`config.mk`:
```
export PLATFORM = asap7
export DESIGN_NAME = gb_processor
export DESIGN_NICKNAME = d
export VERILOG_FILES = /design/src/rtl/gb_processor.sv
export SDC_FILE = /design/constraint.sdc
export NUM_CORES = 1
export LEC_CHECK = 0
export ABC_CLOCK_PERIOD_IN_PS = 280
export BUFFER_PORTS_ARGS = -buffer_cell BUFx2_ASAP7_75t_R
export CORE_UTILIZATION = 47
export CORNER = BC
export CTS_BUF_LIST = BUFx16f_ASAP7_75t_R
export DETAILED_ROUTE_END_ITERATION = 6
export GPL_TIMING_DRIVEN = 0
export HOLD_SLACK_MARGIN = 3.0
export PLACE_DENSITY_LB_ADDON = 0.1
export SYNTH_ARGS = -nofsm -noshare
export SYNTH_HDL_FRONTEND = slang
export SYNTH_SLANG_ARGS = --single-unit
export TNS_END_PERCENT = 30
```
`constraint.sdc`:
```
# times in ps, capacitances in fF
create_clock -name clock -period 280 [get_ports clock]
set_input_delay 28 -clock clock [delete_from_list [all_inputs] [get_ports clock]]
set_output_delay 28 -clock clock [all_outputs]
set_load 1 [all_outputs]
```
`src/rtl/gb_processor.sv`:
```
// gb_processor: LR35902-style register file plus the ALU for the
// register-operand opcode group 0x80-0xBF. A and F are the only registers
// written by instructions; B, C, D, E, H and L hold their reset values.
module gb_processor (
  input  logic        clock,
  input  logic        reset,
  input  logic [7:0]  instruction,
  input  logic        valid,
  output logic [63:0] probe
);

  localparam logic [7:0] A_RST = 8'h01;
  localparam logic [7:0] B_RST = 8'h02;
  localparam logic [7:0] C_RST = 8'h03;
  localparam logic [7:0] D_RST = 8'h04;
  localparam logic [7:0] E_RST = 8'h05;
  localparam logic [7:0] F_RST = 8'h00;
  localparam logic [7:0] H_RST = 8'h06;
  localparam logic [7:0] L_RST = 8'h07;

  logic [7:0] a_r, b_r, c_r, d_r, e_r, f_r, h_r, l_r;
  logic [7:0] src_s;
  logic [7:0] a_next_s;
  logic [7:0] f_next_s;
  logic       exec_s;

  // ALU for one opcode: returns {new A, new F}. The carry-in from F only
  // participates for ADC and SBC; CP computes like SUB but keeps A.
  function automatic logic [15:0] alu_result(
    input logic [2:0] op,
    input logic [7:0] a,
    input logic [7:0] s,
    input logic       carry_flag
  );
    logic       cin;
    logic [8:0] wide_add;
    logic [4:0] half_add;
    logic [8:0] wide_sub;
    logic [4:0] half_sub;
    logic [7:0] res;
    logic [7:0] a_out;
    logic       n_flag;
    logic       h_flag;
    logic       c_flag;
    cin      = ((op == 3'd1) || (op == 3'd3)) ? carry_flag : 1'b0;
    wide_add = {1'b0, a} + {1'b0, s} + {8'd0, cin};
    half_add = {1'b0, a[3:0]} + {1'b0, s[3:0]} + {4'd0, cin};
    // A 9-bit difference goes negative (bit 8 set) exactly when a borrow occurs.
    wide_sub = {1'b0, a} - {1'b0, s} - {8'd0, cin};
    half_sub = {1'b0, a[3:0]} - {1'b0, s[3:0]} - {4'd0, cin};
    res      = a;
    a_out    = a;
    n_flag   = 1'b0;
    h_flag   = 1'b0;
    c_flag   = 1'b0;
    case (op)
      3'd0, 3'd1: begin
        res    = wide_add[7:0];
        a_out  = res;
        h_flag = half_add[4];
        c_flag = wide_add[8];
      end
      3'd2, 3'd3: begin
        res    = wide_sub[7:0];
        a_out  = res;
        n_flag = 1'b1;
        h_flag = half_sub[4];
        c_flag = wide_sub[8];
      end
      3'd4: begin
        res    = a & s;
        a_out  = res;
        h_flag = 1'b1;
      end
      3'd5: begin
        res   = a ^ s;
        a_out = res;
      end
      3'd6: begin
        res   = a | s;
        a_out = res;
      end
      3'd7: begin
        res    = wide_sub[7:0];
        a_out  = a;
        n_flag = 1'b1;
        h_flag = half_sub[4];
        c_flag = wide_sub[8];
      end
      default: begin
        res   = a;
        a_out = a;
      end
    endcase
    return {a_out, (res == 8'd0), n_flag, h_flag, c_flag, 4'b0000};
  endfunction

  // Decode the source operand and compute the next A/F for this cycle.
  always_comb begin
    a_next_s = a_r;
    f_next_s = f_r;
    src_s    = 8'd0;
    case (instruction[2:0])
      3'd0:    src_s = b_r;
      3'd1:    src_s = c_r;
      3'd2:    src_s = d_r;
      3'd3:    src_s = e_r;
      3'd4:    src_s = h_r;
      3'd5:    src_s = l_r;
      3'd7:    src_s = a_r;
      default: src_s = 8'd0;
    endcase
    // (HL) operands need memory, which this core lacks, so they are no-ops.
    exec_s = valid && (instruction[7:6] == 2'b10) && (instruction[2:0] != 3'd6);
    if (exec_s) begin
      {a_next_s, f_next_s} = alu_result(instruction[5:3], a_r, src_s, f_r[4]);
    end else begin
      a_next_s = a_r;
      f_next_s = f_r;
    end
  end

  // Architectural register update; reset wins over any presented instruction.
  always_ff @(posedge clock) begin
    if (!reset) begin
      a_r <= A_RST;
      b_r <= B_RST;
      c_r <= C_RST;
      d_r <= D_RST;
      e_r <= E_RST;
      f_r <= F_RST;
      h_r <= H_RST;
      l_r <= L_RST;
    end else begin
      a_r <= a_next_s;
      f_r <= f_next_s;
      b_r <= b_r;
      c_r <= c_r;
      d_r <= d_r;
      e_r <= e_r;
      h_r <= h_r;
      l_r <= l_r;
    end
  end

  assign probe = {a_r, b_r, c_r, d_r, e_r, f_r, h_r, l_r};

endmodule

```
# Word level (Yosys, flattened, before mapping)
# Index checks and enable logic that the tools add are counted.
# op_classes
n_shift	0
div	0
n_eq_ne	15
n_reduce_logical	10
n_bitwise	4
n_mux	8
order_cmp	0
addsub	8
n_mul	0
# op_table
operator	n
one-hot mux 8 bit (5 select lines)	2
one-hot mux 8 bit (7 select lines)	1
== test 3 bit (second input constant)	7
== test 3 x 2 -> 1 bit (second input constant)	4
adder 8 x 8 -> 9 bit	1
adder 9 x 1 -> 9 bit	1
subtractor 8 x 8 -> 9 bit	1
subtractor 9 x 1 -> 9 bit	1
bitwise AND 8 bit	1
logical NOT 8 bit	1
2-to-1 mux 8 bit	1
bitwise OR 8 bit	1
bitwise XOR 8 bit	1
== test 3 x 1 -> 1 bit (second input constant)	2
logical NOT 3 bit	2
adder 4 x 4 -> 5 bit	1
adder 5 x 1 -> 5 bit	1
subtractor 4 x 4 -> 5 bit	1
subtractor 5 x 1 -> 5 bit	1
OR reduction 2 bit	2
!= test 3 bit (second input constant)	1
one-hot mux 1 bit (3 select lines)	1
OR reduction 3 bit	1
== test 2 bit (second input constant)	1
other kinds (6)	8
# totals
n_memories	0
ff_bits	12
rom_bits	0
inputBits	11
latchBits	0
ramBits	0
wordCells	47

# Logic depth before layout (Yosys ltp)
# Gate-level depths: netlist (run 1).
# logic_depth
ltp_word	7
depth_mapped	13
mapped_depth_nobuf	12

# Worst setup path before layout (run 1)
# No wires, ideal clock.
# synth_timing
kind	register to register
start	register a_r[1]
end	register f_r[7]
synth_period_minus_slack_ps	299.9
setup_time_ps	15.4
t_arrival_ps	284.5
n_path_buf	1
slack_ps	-19.9
stages_incl_launch_ff	12
path_cell_list	DFFHQNx1 > BUFx2 > OA21x2 > INVx1 > FAx1 > MAJx2 > OAI22x1 > XOR2x2 > OR4x1 > AOI221x1 > OA211x2 > AO32x1
# synth_via
elab_chain_len	6
elab_cells_between_ends	11
# synth_rtl
element	line_no	text
from (decl)	21	logic [7:0] a_r, b_r, c_r, d_r, e_r, f_r, h_r, l_r;
from (signal assigned)	135	a_r <= a_next_s;
one-hot mux 8 bit (7 select lines)	103	case (instruction[2:0])
adder 8 x 8 -> 9 bit / subtractor 8 x 8 -> 9 bit (equally long branches)	46, 49	
adder 9 x 1 -> 9 bit / subtractor 9 x 1 -> 9 bit (equally long branches)	46, 49	
one-hot mux 8 bit (5 select lines) *	56	case (op)
2-to-1 mux 8 bit *	115	if (exec_s) begin
logical NOT 8 bit *	95	return {a_out, (res == 8'd0), n_flag, h_flag, c_flag, 4'b0000};
to (signal assigned)	136	f_r <= f_next_s;
to (decl)	21	
# Mark *: on every way between the ends. The rest lies on a longest branch, timed or not. The select of a mux whose other input is x is not followed.
# A chain may end at the register's enable or synchronous reset.

# Final worst setup path (run 1)
# layout_timing
start	register f_r[4]
end	register f_r[7]
# layout_via
elab_chain_len	5
elab_cells_between_ends	6
# layout_rtl
element	line_no	text
2-to-1 mux 1 bit *	45	cin = ((op == 3'd1) || (op == 3'd3)) ? carry_flag : 1'b0;
adder 9 x 1 -> 9 bit / subtractor 9 x 1 -> 9 bit (equally long branches)	46, 49	
one-hot mux 8 bit (5 select lines) *	56	
2-to-1 mux 8 bit *	115	
logical NOT 8 bit *	95	
# Marks and branches as above.

==> run_results.csv, run 1 <==
group,metric,value,unit
status,status,"finished, violations left",
status,violations,"negative setup slack",
timing,rsz0062_at_grt,"yes",
finish,register_area,3.53,um2
timing,fin_skew,1.04,ps
finish,multi_input_area,18.6,um2
floorplan,row_count,28,
power_and_ir_drop,leakagePower,24.4,nW
global_routing,grt_max_degree,11,
global_routing,use_m2,18.2,%
finish,final_cell_mix,"83 x BUFx2, 41 x TIELOx1, 24 x INVx1, 20 x NAND2x1",
timing,fin_tns_setup,-25.9,ps
timing,fmax,3.40,GHz
finish,diodes,0,
place,place_ws,-41.4,ps
routing,ant_nets,0,
routing,viasPerCell,6.09,
clocking,clock_sinks,12,
clocking,tritoncts,"done",
floorplan,die_w,9.77,um
yosys,ys_warn_count,1,
timing,drv_slew,0,
finish,final_nets,373,
global_routing,grt_pass1_vias,2217,
place,portBuffers,20,
global_routing,grt_first_pass_wirelength,1.02,mm
place,dp_hpwl,526,um
floorplan,fp.dieH,9.77,um
routing,routed_wl,654,um
routing,wl_per_cell,1.58,um
clocking,root_buffer,"BUFx16f",
timing,fin_crit_sh,105,%
global_routing,m4_usage,1.94,%
global_routing,m3_usage,16.3,%
finish,final_cell_area,35.4,um2
clocking,cts_buffers,3,
finish,layout_commonest_cell,"BUFx2",
critical_path,crit_arrival,316,ps
routing,via_count,2527,
timing,min_period,294,ps
critical_path,cp_max_fo,5,
flow_run,cap_violations,0,
power_and_ir_drop,p_seq_share,21.0,%
yosys,avgSynthCellArea,0.102,um2
routing,drt_iter0_markers,65,
clocking,htree_levels,1,
routing,drt_pre_antenna_iters,4,
global_routing,grt_util_all_layers,8.19,%
power_and_ir_drop,internal_power,0.000240,W
timing,setup_ws,-13.9,ps
power_and_ir_drop,powerDensity,9700,nW/um2
critical_path,cp-end-kind,"flip-flop",
clocking,clk_path_buf_depth,2,
finish,syn_to_final_growth,25.0,%
floorplan,initial_core_util,48.6,%
hold_path,min_path_type,"in -> reg",
yosys,syn-instance-count,278,
critical_path,start_kind,"flip-flop",
place,placed_area,33.8,um2
yosys,synth-seq-cells,12,
timing,finalSetupViolCount,3,
floorplan,fp.dieArea,95.4,um2
power_and_ir_drop,power.share.clock,38.4,%
timing,slew_headroom,83.7,%
clocking,path_clk_slew,7,ps
timing,hold_viol_final,0,
finish,fillers,364,
clocking,clock_latency,28,ps
yosys,synth.distinct_cells,38,
finish,drive_gt1_share,47.9,%
floorplan,ios,75,
finish,utilization,60.7,%
critical_path,crit_required,303,ps
floorplan,core_area,58.4,um2
yosys,netlist_area,28.3,um2
yosys,ys_seq_area_share,12.3,%
global_routing,grt_overflow_total,0,
power_and_ir_drop,p_sw,0.000104,W
timing,worst_pin_slew,52.1,ps
global_routing,busiest_layer,"M2",
place,gp_congestion,0.544,
power_and_ir_drop,max-vdd-ir-drop,0.00337,V
critical_path,path_class,"reg -> reg",
power_and_ir_drop,netSwitchingFraction,30.2,%
power_and_ir_drop,combPwrFrac,40.6,%
routing,drc,0,
## timing repair
action	4_1_cts	5_1_grt
setup buffers	3	4
hold buffers	0	0
setup endpoints to repair	4	4
resized for setup	3	0
pin swaps	5	7
## cell families (layout without fill, tap and decap cells)
kind of cell	after synthesis	count (layout)	share of synthesized area, %
buffers and inverters	93	124	22.0
AOI/OAI and AO/OA	82	82	33.3
DFF	12	12	12.3
other	2	52	0.309
adders and majority gates	3	3	1.90
xor gates and xnor gates	10	10	5.66
and+or+nand+nor	76	76	24.5
## metrics by stage
stage | instances | power (W) | hold slack, ps
6_report | 415 | 0.000344 | 30.8
3_3_place_gp | 404 | 0.000207 | 45.7
5_1_grt | 415 | 0.000353 | 29.7
3_5_place_dp | 404 | 0.000207 | 46.2
2_1_floorplan | 328 | 0.000191 | 38.6
4_1_cts | 411 | 0.000340 | 29.9
## worst paths after layout
kind / startpoint / slack [ps] / cells after the start / endpoint
worst max register to register: f_r[4] / -14 / 13 / f_r[7]
worst max-delay path: f_r[4] / -14 / 13 / f_r[7]
worst min-delay path: reset / 31 / 3 / a_r[2]
worst min register to register: f_r[7] / 46 / 2 / f_r[7]
## layout make-up
cell class,instances,area share [%]
inverters,25,3.13
plain buffers,68,14.5
multi-input cells,171,52.6
clock buffers,3,2.72
well taps,56,4.61
repair buffers,27,5.84
flip-flops and latches,12,9.96
tie cells,52,6.42
clock inverters,1,0.165
## worst max-delay path: stages (launching register included)
cell and delay, ps:
DFFHQNx1 39, INVx1 12, AND3x4 21, AO21x1 16, AO22x2 21, FAx1 16, BUFx3 19, MAJx2 20
OAI22x1 16, XOR2x2 32, OR4x1 12, AOI221x1 12, OA211x2 28, AO32x1 22
## routing by layer
| metal | part of all wire (%) | up-vias | routed length, um |
|---|---|---|---|
| M1 | - | 1015 | - |
| M2 | 37 | 1275 | 239 |
| M3 | 47 | 194 | 310 |
| M4 | 11 | 43 | 72 |
| M5 | 4.7 | 0 | 31 |
| M6 | 0 | 0 | 0 |
| M7 | 0 | - | 0 |
## power by group through the flow
| stage | clock network [W] | registers [W] | logic (W) |
|---|---|---|---|
| final | 0.000132 | 0.0000723 | 0.000139 |
| after floorplan | 0 | 0.0000732 | 0.000117 |
| after CTS | 0.000132 | 0.0000724 | 0.000136 |
| after global routing | 0.000135 | 0.0000724 | 0.000146 |
| after detailed placement | 0 | 0.0000737 | 0.000133 |
| after global placement | 0 | 0.0000737 | 0.000133 |
## synth_stat cells (all sizes together)
cell,instances,area [um2]
AOI221,1,0.204
AND4,6,0.612
FA,2,0.408
NOR2,6,0.525
NAND2,21,1.90
XNOR2,8,1.28
INV,25,1.11
BUF,68,5.13
OR2,5,0.437
DFFHQN,12,3.50
OAI21,5,0.583
AO22,2,0.262
OA21,17,1.74
OA22,1,0.146
AO21,19,1.69
AO32,6,0.700
TIELO,1,0.0437
AOI21,5,0.583
OAI22,2,0.292
OR3,8,0.700
OR4,3,0.306
MAJ,1,0.131
AND3,8,0.700
AOI22,2,0.292
AND2,17,1.49
AO221,5,0.729
TIEHI,1,0.0437
AO222,1,0.175
XOR2,2,0.321
NAND3,1,0.160
AND5,1,0.117
AOI211,3,0.525
OA211,13,1.52
## registers in the layout (all words and copies together) (netlist names)
| signal | cells |
|---|---|
| a_r | 8 |
| f_r | 4 |
(Power assumes the default switching activity.)
==> inputs of run 2 (changes only) <==
--- a/config.mk
+++ b/config.mk
@@ -5,9 +5,10 @@
 export SDC_FILE = /design/constraint.sdc
 export NUM_CORES = 1
 export LEC_CHECK = 0
+export ABC_AREA = 1
 export ABC_CLOCK_PERIOD_IN_PS = 280
 export BUFFER_PORTS_ARGS = -buffer_cell BUFx2_ASAP7_75t_R
-export CORE_UTILIZATION = 47
+export CORE_UTILIZATION = 48
 export CORNER = BC
 export CTS_BUF_LIST = BUFx16f_ASAP7_75t_R
 export DETAILED_ROUTE_END_ITERATION = 6
==> run 2 against run 1 <==
The run now ends clean. Total power decreased by 5.2%. Combinational power decreased by 9%. Critical path depth increased by 1. Synthesized cell count increased by 1.4%. Sequential share of layout area increased by 0.083 points. Fmax increased by 8.3%. Sequential power decreased by 2%. Non-clock buffer count decreased by 16. Count of clock-buffer cells in the layout unchanged. Register-to-register slack improved by 23 ps.
==> run_results.csv, run 2 <==
group,metric,value,unit
power_and_ir_drop,leakagePower,23.1,nW
flow_run,cap_violations,0,
global_routing,m3_usage,14.7,%
finish,largest_reg_flops,8,
floorplan,core_area,58.0,um2
clocking,tritoncts,"done",
hold_path,hold_path_depth,2,
global_routing,grt_first_pass_wirelength,949,um
yosys,ys_seq_area_share,12.2,%
timing,setup_ws,8.73,ps
routing,ant_nets,0,
place,gp_congestion,0.537,
timing,fin_crit_sh,96.9,%
finish,utilization,60.4,%
timing,fmax,3.69,GHz
finish,drive_gt1_share,37.9,%
yosys,ys.flop_type,"DFFHQNx1",
critical_path,start_kind,"flip-flop",
power_and_ir_drop,power,0.000326,W
global_routing,grt_pass1_vias,2016,
critical_path,crit_required,295,ps
finish,regMostFlops,"a_r",
place,place_ws,-15.2,ps
critical_path,slowest_delay,45,ps
floorplan,fp.dieArea,94.6,um2
critical_path,cp_cell_sequence,"NAND2x1, INVx1, AO21x2, INVx1, FAx1, INVx1, AOI21x1, NOR2x2, AND3x2, NOR2x2, INVx1, AO22x1, OAI21x1, AOI21x1",
yosys,synth-seq-cells,12,
power_and_ir_drop,powerDensity,9310,nW/um2
yosys,netlist_top_cells_count,"54 x BUFx2, 36 x INVx1, 22 x AO21x1",
floorplan,initial_core_util,49.4,%
status,status,"complete, no violations",
finish,final_cell_mix,"73 x BUFx2, 41 x TIELOx1, 37 x INVx1, 21 x AO21x1, 20 x NOR2x1",
critical_path,worst-path-buf-inv,4,
timing,hold_slack,19.8,ps
clocking,cts_buffers,3,
place,dp_hpwl,508,um
timing,drv_slew,0,
floorplan,row_count,28,
timing,min_period,271,ps
routing,drt_iter0_markers,39,
yosys,yosysMostFrequentCell,"BUFx2",
critical_path,path_depth,14,
critical_path,crit_arrival,287,ps
routing,wl_per_cell,1.43,um
floorplan,ios,75,
global_routing,busiest_layer,"M2",
routing,drc,0,
routing,via_count,2247,
yosys,syn-instance-count,282,
finish,final_nets,370,
critical_path,crit_family,"compound AO/OA/AOI/OAI gates",
timing,fin_skew,0.975,ps
critical_path,cp_slowest_cell,"DFFHQNx2",
yosys,yosysTopAreaCell,"BUFx2",
floorplan,fp.dieH,9.73,um
yosys,netlist_area,28.7,um2
routing,viasPerCell,5.45,
yosys,async_reset_ff_share,0,%
timing,rsz0062_at_grt,"yes",
routing,drt_pre_antenna_iters,4,
place,placed_area,33.9,um2
global_routing,use_m2,17.7,%
finish,final_cell_area,35.0,um2
hold_path,min_path_type,"in -> reg",
critical_path,path_class,"reg -> reg",
global_routing,m4_usage,2.15,%
clocking,clk_path_buf_depth,2,
clocking,htree_levels,1,
critical_path,cp-end-kind,"flip-flop",
finish,layout_commonest_cell,"BUFx2",
finish,syn_to_final_growth,22.1,%
clocking,root_buffer,"BUFx16f",
clocking,clock_latency,27,ps
yosys,synthDominantCellAreaShare,13.7,%
timing,worst_pin_slew,68.6,ps
yosys,ys_warn_count,1,
floorplan,die_w,9.73,um
yosys,ys_top_cells_by_area,"BUFx2 14%, DFFHQNx1 12%, AOI21x1 7.3%",
yosys,avgSynthCellArea,0.102,um2
place,portBuffers,19,
global_routing,grt_util_all_layers,7.63,%
power_and_ir_drop,max-vdd-ir-drop,0.00280,V
timing,slew_headroom,78.6,%
timing,hold_viol_final,0,
finish,diodes,0,
yosys,synth.distinct_cells,39,
critical_path,ff2ff_path_depth,14,
critical_path,cpMostUsedCell,"INVx1",
clocking,path_clk_slew,7,ps
critical_path,cp_max_fo,4,
global_routing,grt_overflow_total,0,
timing,finalSetupViolCount,0,
routing,routed_wl,591,um
clocking,clock_sinks,12,
global_routing,grt_max_degree,11,
finish,reg.largest.list,"a_r: 8 flops, f_r: 4 flops",
[run 2: cell count changes in the layout (fill, tap and decap cells not counted), moves of 6 or more]
| cell | change |
|---|---|
| INVx1 | +13 |
| OR3x1 | -7 |
| OA211x2 | -11 |
| BUFx2 | -10 |
| AO32x1 | -6 |
| AND2x2 | -6 |
| NOR2x1 | +14 |
| BUFx3 | -8 |
| XNOR2x2 | -7 |
| OAI21x1 | +13 |
| AOI21x1 | +13 |
| NOR2x2 | +6 |
[run 2: area by class of cell]
cell class | instances | area [um2]
Fill cell | 387 | 23.0
Multi-Input combinational cell | 165 | 18.4
Buffer | 59 | 4.58
Sequential cell | 12 | 3.51
Tie cell | 52 | 2.27
Inverter | 44 | 2.14
Tap cell | 56 | 1.63
Timing Repair Buffer | 20 | 1.47
Clock buffer | 3 | 0.962
Clock inverter | 1 | 0.0437
[run 2: worst paths after layout]
| check | start | to | slack (ps) |
|---|---|---|---|
| setup / recovery | a_r[1] | a_r[6] | 9 |
| hold / removal | reset | a_r[4] | 20 |
| setup reg to reg | a_r[1] | a_r[6] | 9 |
| hold reg to reg | f_r[6] | f_r[6] | 47 |
[run 2: cells by family (layout without fill, tap and decap cells)]
| logic type | count (synthesis) | after routing | synth area share (%) |
|---|---|---|---|
| xor+xnor | 9 | 9 | 5.09 |
| buf+inv | 103 | 127 | 23.4 |
| compound gates | 82 | 82 | 32.3 |
| other cells | 2 | 52 | 0.305 |
| flops | 12 | 12 | 12.2 |
| simple gates | 71 | 71 | 24.8 |
| fa+ha+maj | 3 | 3 | 1.88 |
[run 2: power by group]
| group | total (W) | internal [W] | switching [W] |
|---|---|---|---|
| clock network | 0.000129 | 0.0000983 | 0.0000305 |
| logic | 0.000126 | 0.0000559 | 0.0000705 |
| registers | 0.0000706 | 0.0000689 | 0.00000171 |
[run 2: per-stage QoR]
| step | instances | setup TNS [ps] |
|---|---|---|
| global placement | 407 | -37.5 |
| global route | 412 | -2.71 |
| detailed placement | 407 | -41.7 |
| CTS | 412 | 0 |
| finish | 412 | 0 |
| floorplan | 332 | 0 |
[run 2: timing repair]
action / in CTS / in global routing
resized for setup: 0 / 1
hold buffers: 0 / 0
endpoints found under the setup margin: 3 / 3
setup buffers: 1 / 0
pin swaps: 0 / 1
[run 2: layer usage]
metal / vias up / routed length, um
M7: - / 0
M6: 0 / 0
M5: 0 / 23
M4: 41 / 49
M3: 129 / 278
M2: 1128 / 240
M1: 949 / -
==> inputs of run 3 (changes only) <==
--- a/config.mk
+++ b/config.mk
@@ -6,7 +6,7 @@
 export NUM_CORES = 1
 export LEC_CHECK = 0
 export ABC_AREA = 1
-export ABC_CLOCK_PERIOD_IN_PS = 280
+export ABC_CLOCK_PERIOD_IN_PS = 220
 export BUFFER_PORTS_ARGS = -buffer_cell BUFx2_ASAP7_75t_R
 export CORE_UTILIZATION = 48
 export CORNER = BC
==> constraint.sdc (replaced) <==
# times in ps, capacitances in fF
create_clock -name clock -period 220 [get_ports clock]
set_input_delay 22 -clock clock [delete_from_list [all_inputs] [get_ports clock]]
set_output_delay 22 -clock clock [all_outputs]
set_load 1 [all_outputs]
==> run 3 against run 2 <==
The run now ends with negative setup slack unresolved. Critical path depth down 1. Design area rose by 3.5%. Clock skew up 0.42 ps. Die area unchanged. Sequential cell count stayed put. Largest cell class unchanged. Highest routed layer unchanged.
==> run_results.csv, run 3 (synthesized netlist as in run 2, its figures left out) <==
group,metric,value,unit
status,status,"finished, violations left",
status,violations,"negative setup slack",
finish,drive_gt1_share,41.7,%
global_routing,grt_util_all_layers,7.96,%
power_and_ir_drop,p_sw,0.000138,W
place,portBuffers,19,
floorplan,fp.dieArea,94.6,um2
critical_path,start_kind,"flip-flop",
finish,regMostFlops,"a_r",
global_routing,grt_overflow_total,0,
finish,final_nets,381,
power_and_ir_drop,netSwitchingFraction,32.0,%
timing,setup_ws,-35.0,ps
finish,largest_reg_flops,8,
finish,reg.largest.list,"a_r: 8 flops, f_r: 4 flops",
timing,hold_slack,13.8,ps
power_and_ir_drop,max-vdd-ir-drop,0.00551,V
clocking,clock_sinks,12,
clocking,cts_buffers,3,
routing,routed_wl,615,um
floorplan,die_w,9.73,um
timing,fmax,3.92,GHz
finish,layout_commonest_cell,"BUFx2",
finish,diodes,0,
timing,finalSetupViolCount,9,
power_and_ir_drop,combPwrFrac,40.3,%
routing,viasPerCell,5.35,
place,gp_congestion,0.531,
global_routing,grt_first_pass_wirelength,966,um
power_and_ir_drop,power.share.clock,38.9,%
power_and_ir_drop,p_seq_share,20.8,%
power_and_ir_drop,internal_power,0.000294,W
clocking,tritoncts,"done",
global_routing,grt_max_degree,11,
clocking,clk_path_buf_depth,2,
routing,drc,0,
floorplan,initial_core_util,49.4,%
routing,ant_nets,0,
finish,utilization,62.4,%
timing,hold_viol_final,0,
place,dp_hpwl,513,um
critical_path,crit_required,243,ps
global_routing,grt_pass1_vias,2098,
timing,slew_headroom,78.7,%
timing,fin_crit_sh,116,%
hold_path,min_path_type,"in -> reg",
routing,wl_per_cell,1.45,um
flow_run,cap_violations,0,
floorplan,ios,75,
clocking,htree_levels,1,
critical_path,crit_arrival,278,ps
finish,fillers,353,
finish,syn_to_final_growth,26.3,%
critical_path,path_class,"reg -> reg",
critical_path,cp_max_fo,3,
timing,worst_pin_slew,68.2,ps
clocking,cts_hold_buf,0,
power_and_ir_drop,powerDensity,11900,nW/um2
floorplan,core_area,58.0,um2
routing,drt_iter0_markers,41,
power_and_ir_drop,leakagePower,24.3,nW
timing,fin_skew,1.39,ps
floorplan,row_count,28,
routing,drt_pre_antenna_iters,4,
clocking,clock_latency,28,ps
routing,via_count,2265,
timing,min_period,255,ps
clocking,root_buffer,"BUFx16f",
timing,drv_slew,0,
timing,rsz0062_at_grt,"yes",
finish,final_cell_mix,"73 x BUFx2, 41 x TIELOx1, 33 x INVx1, 21 x AO21x1, 20 x NOR2x1",
critical_path,cp-end-kind,"flip-flop",
floorplan,fp.dieH,9.73,um
clocking,path_clk_slew,7,ps
## run 3: changes by cell type in the layout (fill, tap and decap cells not counted)
cell     before  now
AND3x2        1    0
NAND2x1      17   16
BUFx3         2   13
INVx1        37   33
AO22x1        3    2
AO22x2        0    1
INVx2         4    8
AND3x4        0    1
OR3x1         1    0
NAND2x2       2    3
OR3x2         0    1
## run 3: area by class of cell
class	instances	area, um2	area share [%]
multi-input combinational	165	18.6	51.3
sequential	12	3.51	9.71
timing repair buffer	31	2.43	6.73
clock inverter	1	0.0583	0.161
clock buffer	3	0.962	2.66
tie	52	2.27	6.28
tap	56	1.63	4.51
buffer	59	4.58	12.6
inverter	44	2.19	6.04
## run 3: through the flow
| step | instances | cell area (um2) | total power, W | setup TNS [ps] | setup slack, ps |
|---|---|---|---|---|---|
| after floorplan | 332 | 31.0 | 0.000234 | -193 | -39.1 |
| after global placement | 407 | 34.0 | 0.000251 | -313 | -55.4 |
| after detailed placement | 407 | 34.0 | 0.000252 | -324 | -56.9 |
| after CTS | 418 | 35.8 | 0.000426 | -185 | -34.7 |
| after global routing | 423 | 36.2 | 0.000444 | -268 | -45.9 |
| final | 423 | 36.2 | 0.000432 | -183 | -35.0 |
## run 3: what timing repair did
| item | 4_1_cts | 5_1_grt |
|---|---|---|
| setup buffers | 7 | 5 |
| setup endpoints to repair | 10 | 10 |
| resized for setup | 4 | 0 |
| pin swaps | 14 | 8 |
## run 3: critical path, stage by stage, from the launching register on
cell and delay [ps]:
DFFHQNx1 40, OR3x2 20, AOI21x1 7, AO21x1 20, FAx1 21, INVx1 15
AOI21x1 23, NOR2x2 17, NAND2x2 14, BUFx3 14, NAND2x1 5, AO22x1 19
OA21x2 17, OA21x2 16
## run 3: worst paths after layout
kind / startpoint / endpoint / slack [ps] / cells after the start
setup reg to reg: f_r[4] / a_r[4] / -35 / 13
hold reg to reg: f_r[6] / f_r[6] / 48 / 2
setup / recovery: f_r[4] / a_r[4] / -35 / 13
hold / removal: reset / a_r[4] / 14 / 2
## run 3: metal layers
metal | global-route usage (%) | wire length [um] | up-vias
M7 | 0 | 0 | -
M6 | 0 | 0 | 0
M5 | 2.68 | 30 | 0
M4 | 2.87 | 45 | 49
M3 | 16.7 | 315 | 126
M2 | 16.1 | 224 | 1120
M1 | - | - | 970
## run 3: power groups by stage
stage / clock network [W] / registers, W / logic, W
5_1_grt: 0.000172 / 0.0000899 / 0.000182
2_1_floorplan: 0 / 0.0000912 / 0.000143
4_1_cts: 0.000169 / 0.0000898 / 0.000167
6_report: 0.000168 / 0.0000897 / 0.000174
3_3_place_gp: 0 / 0.0000915 / 0.000160
3_5_place_dp: 0 / 0.0000916 / 0.000160
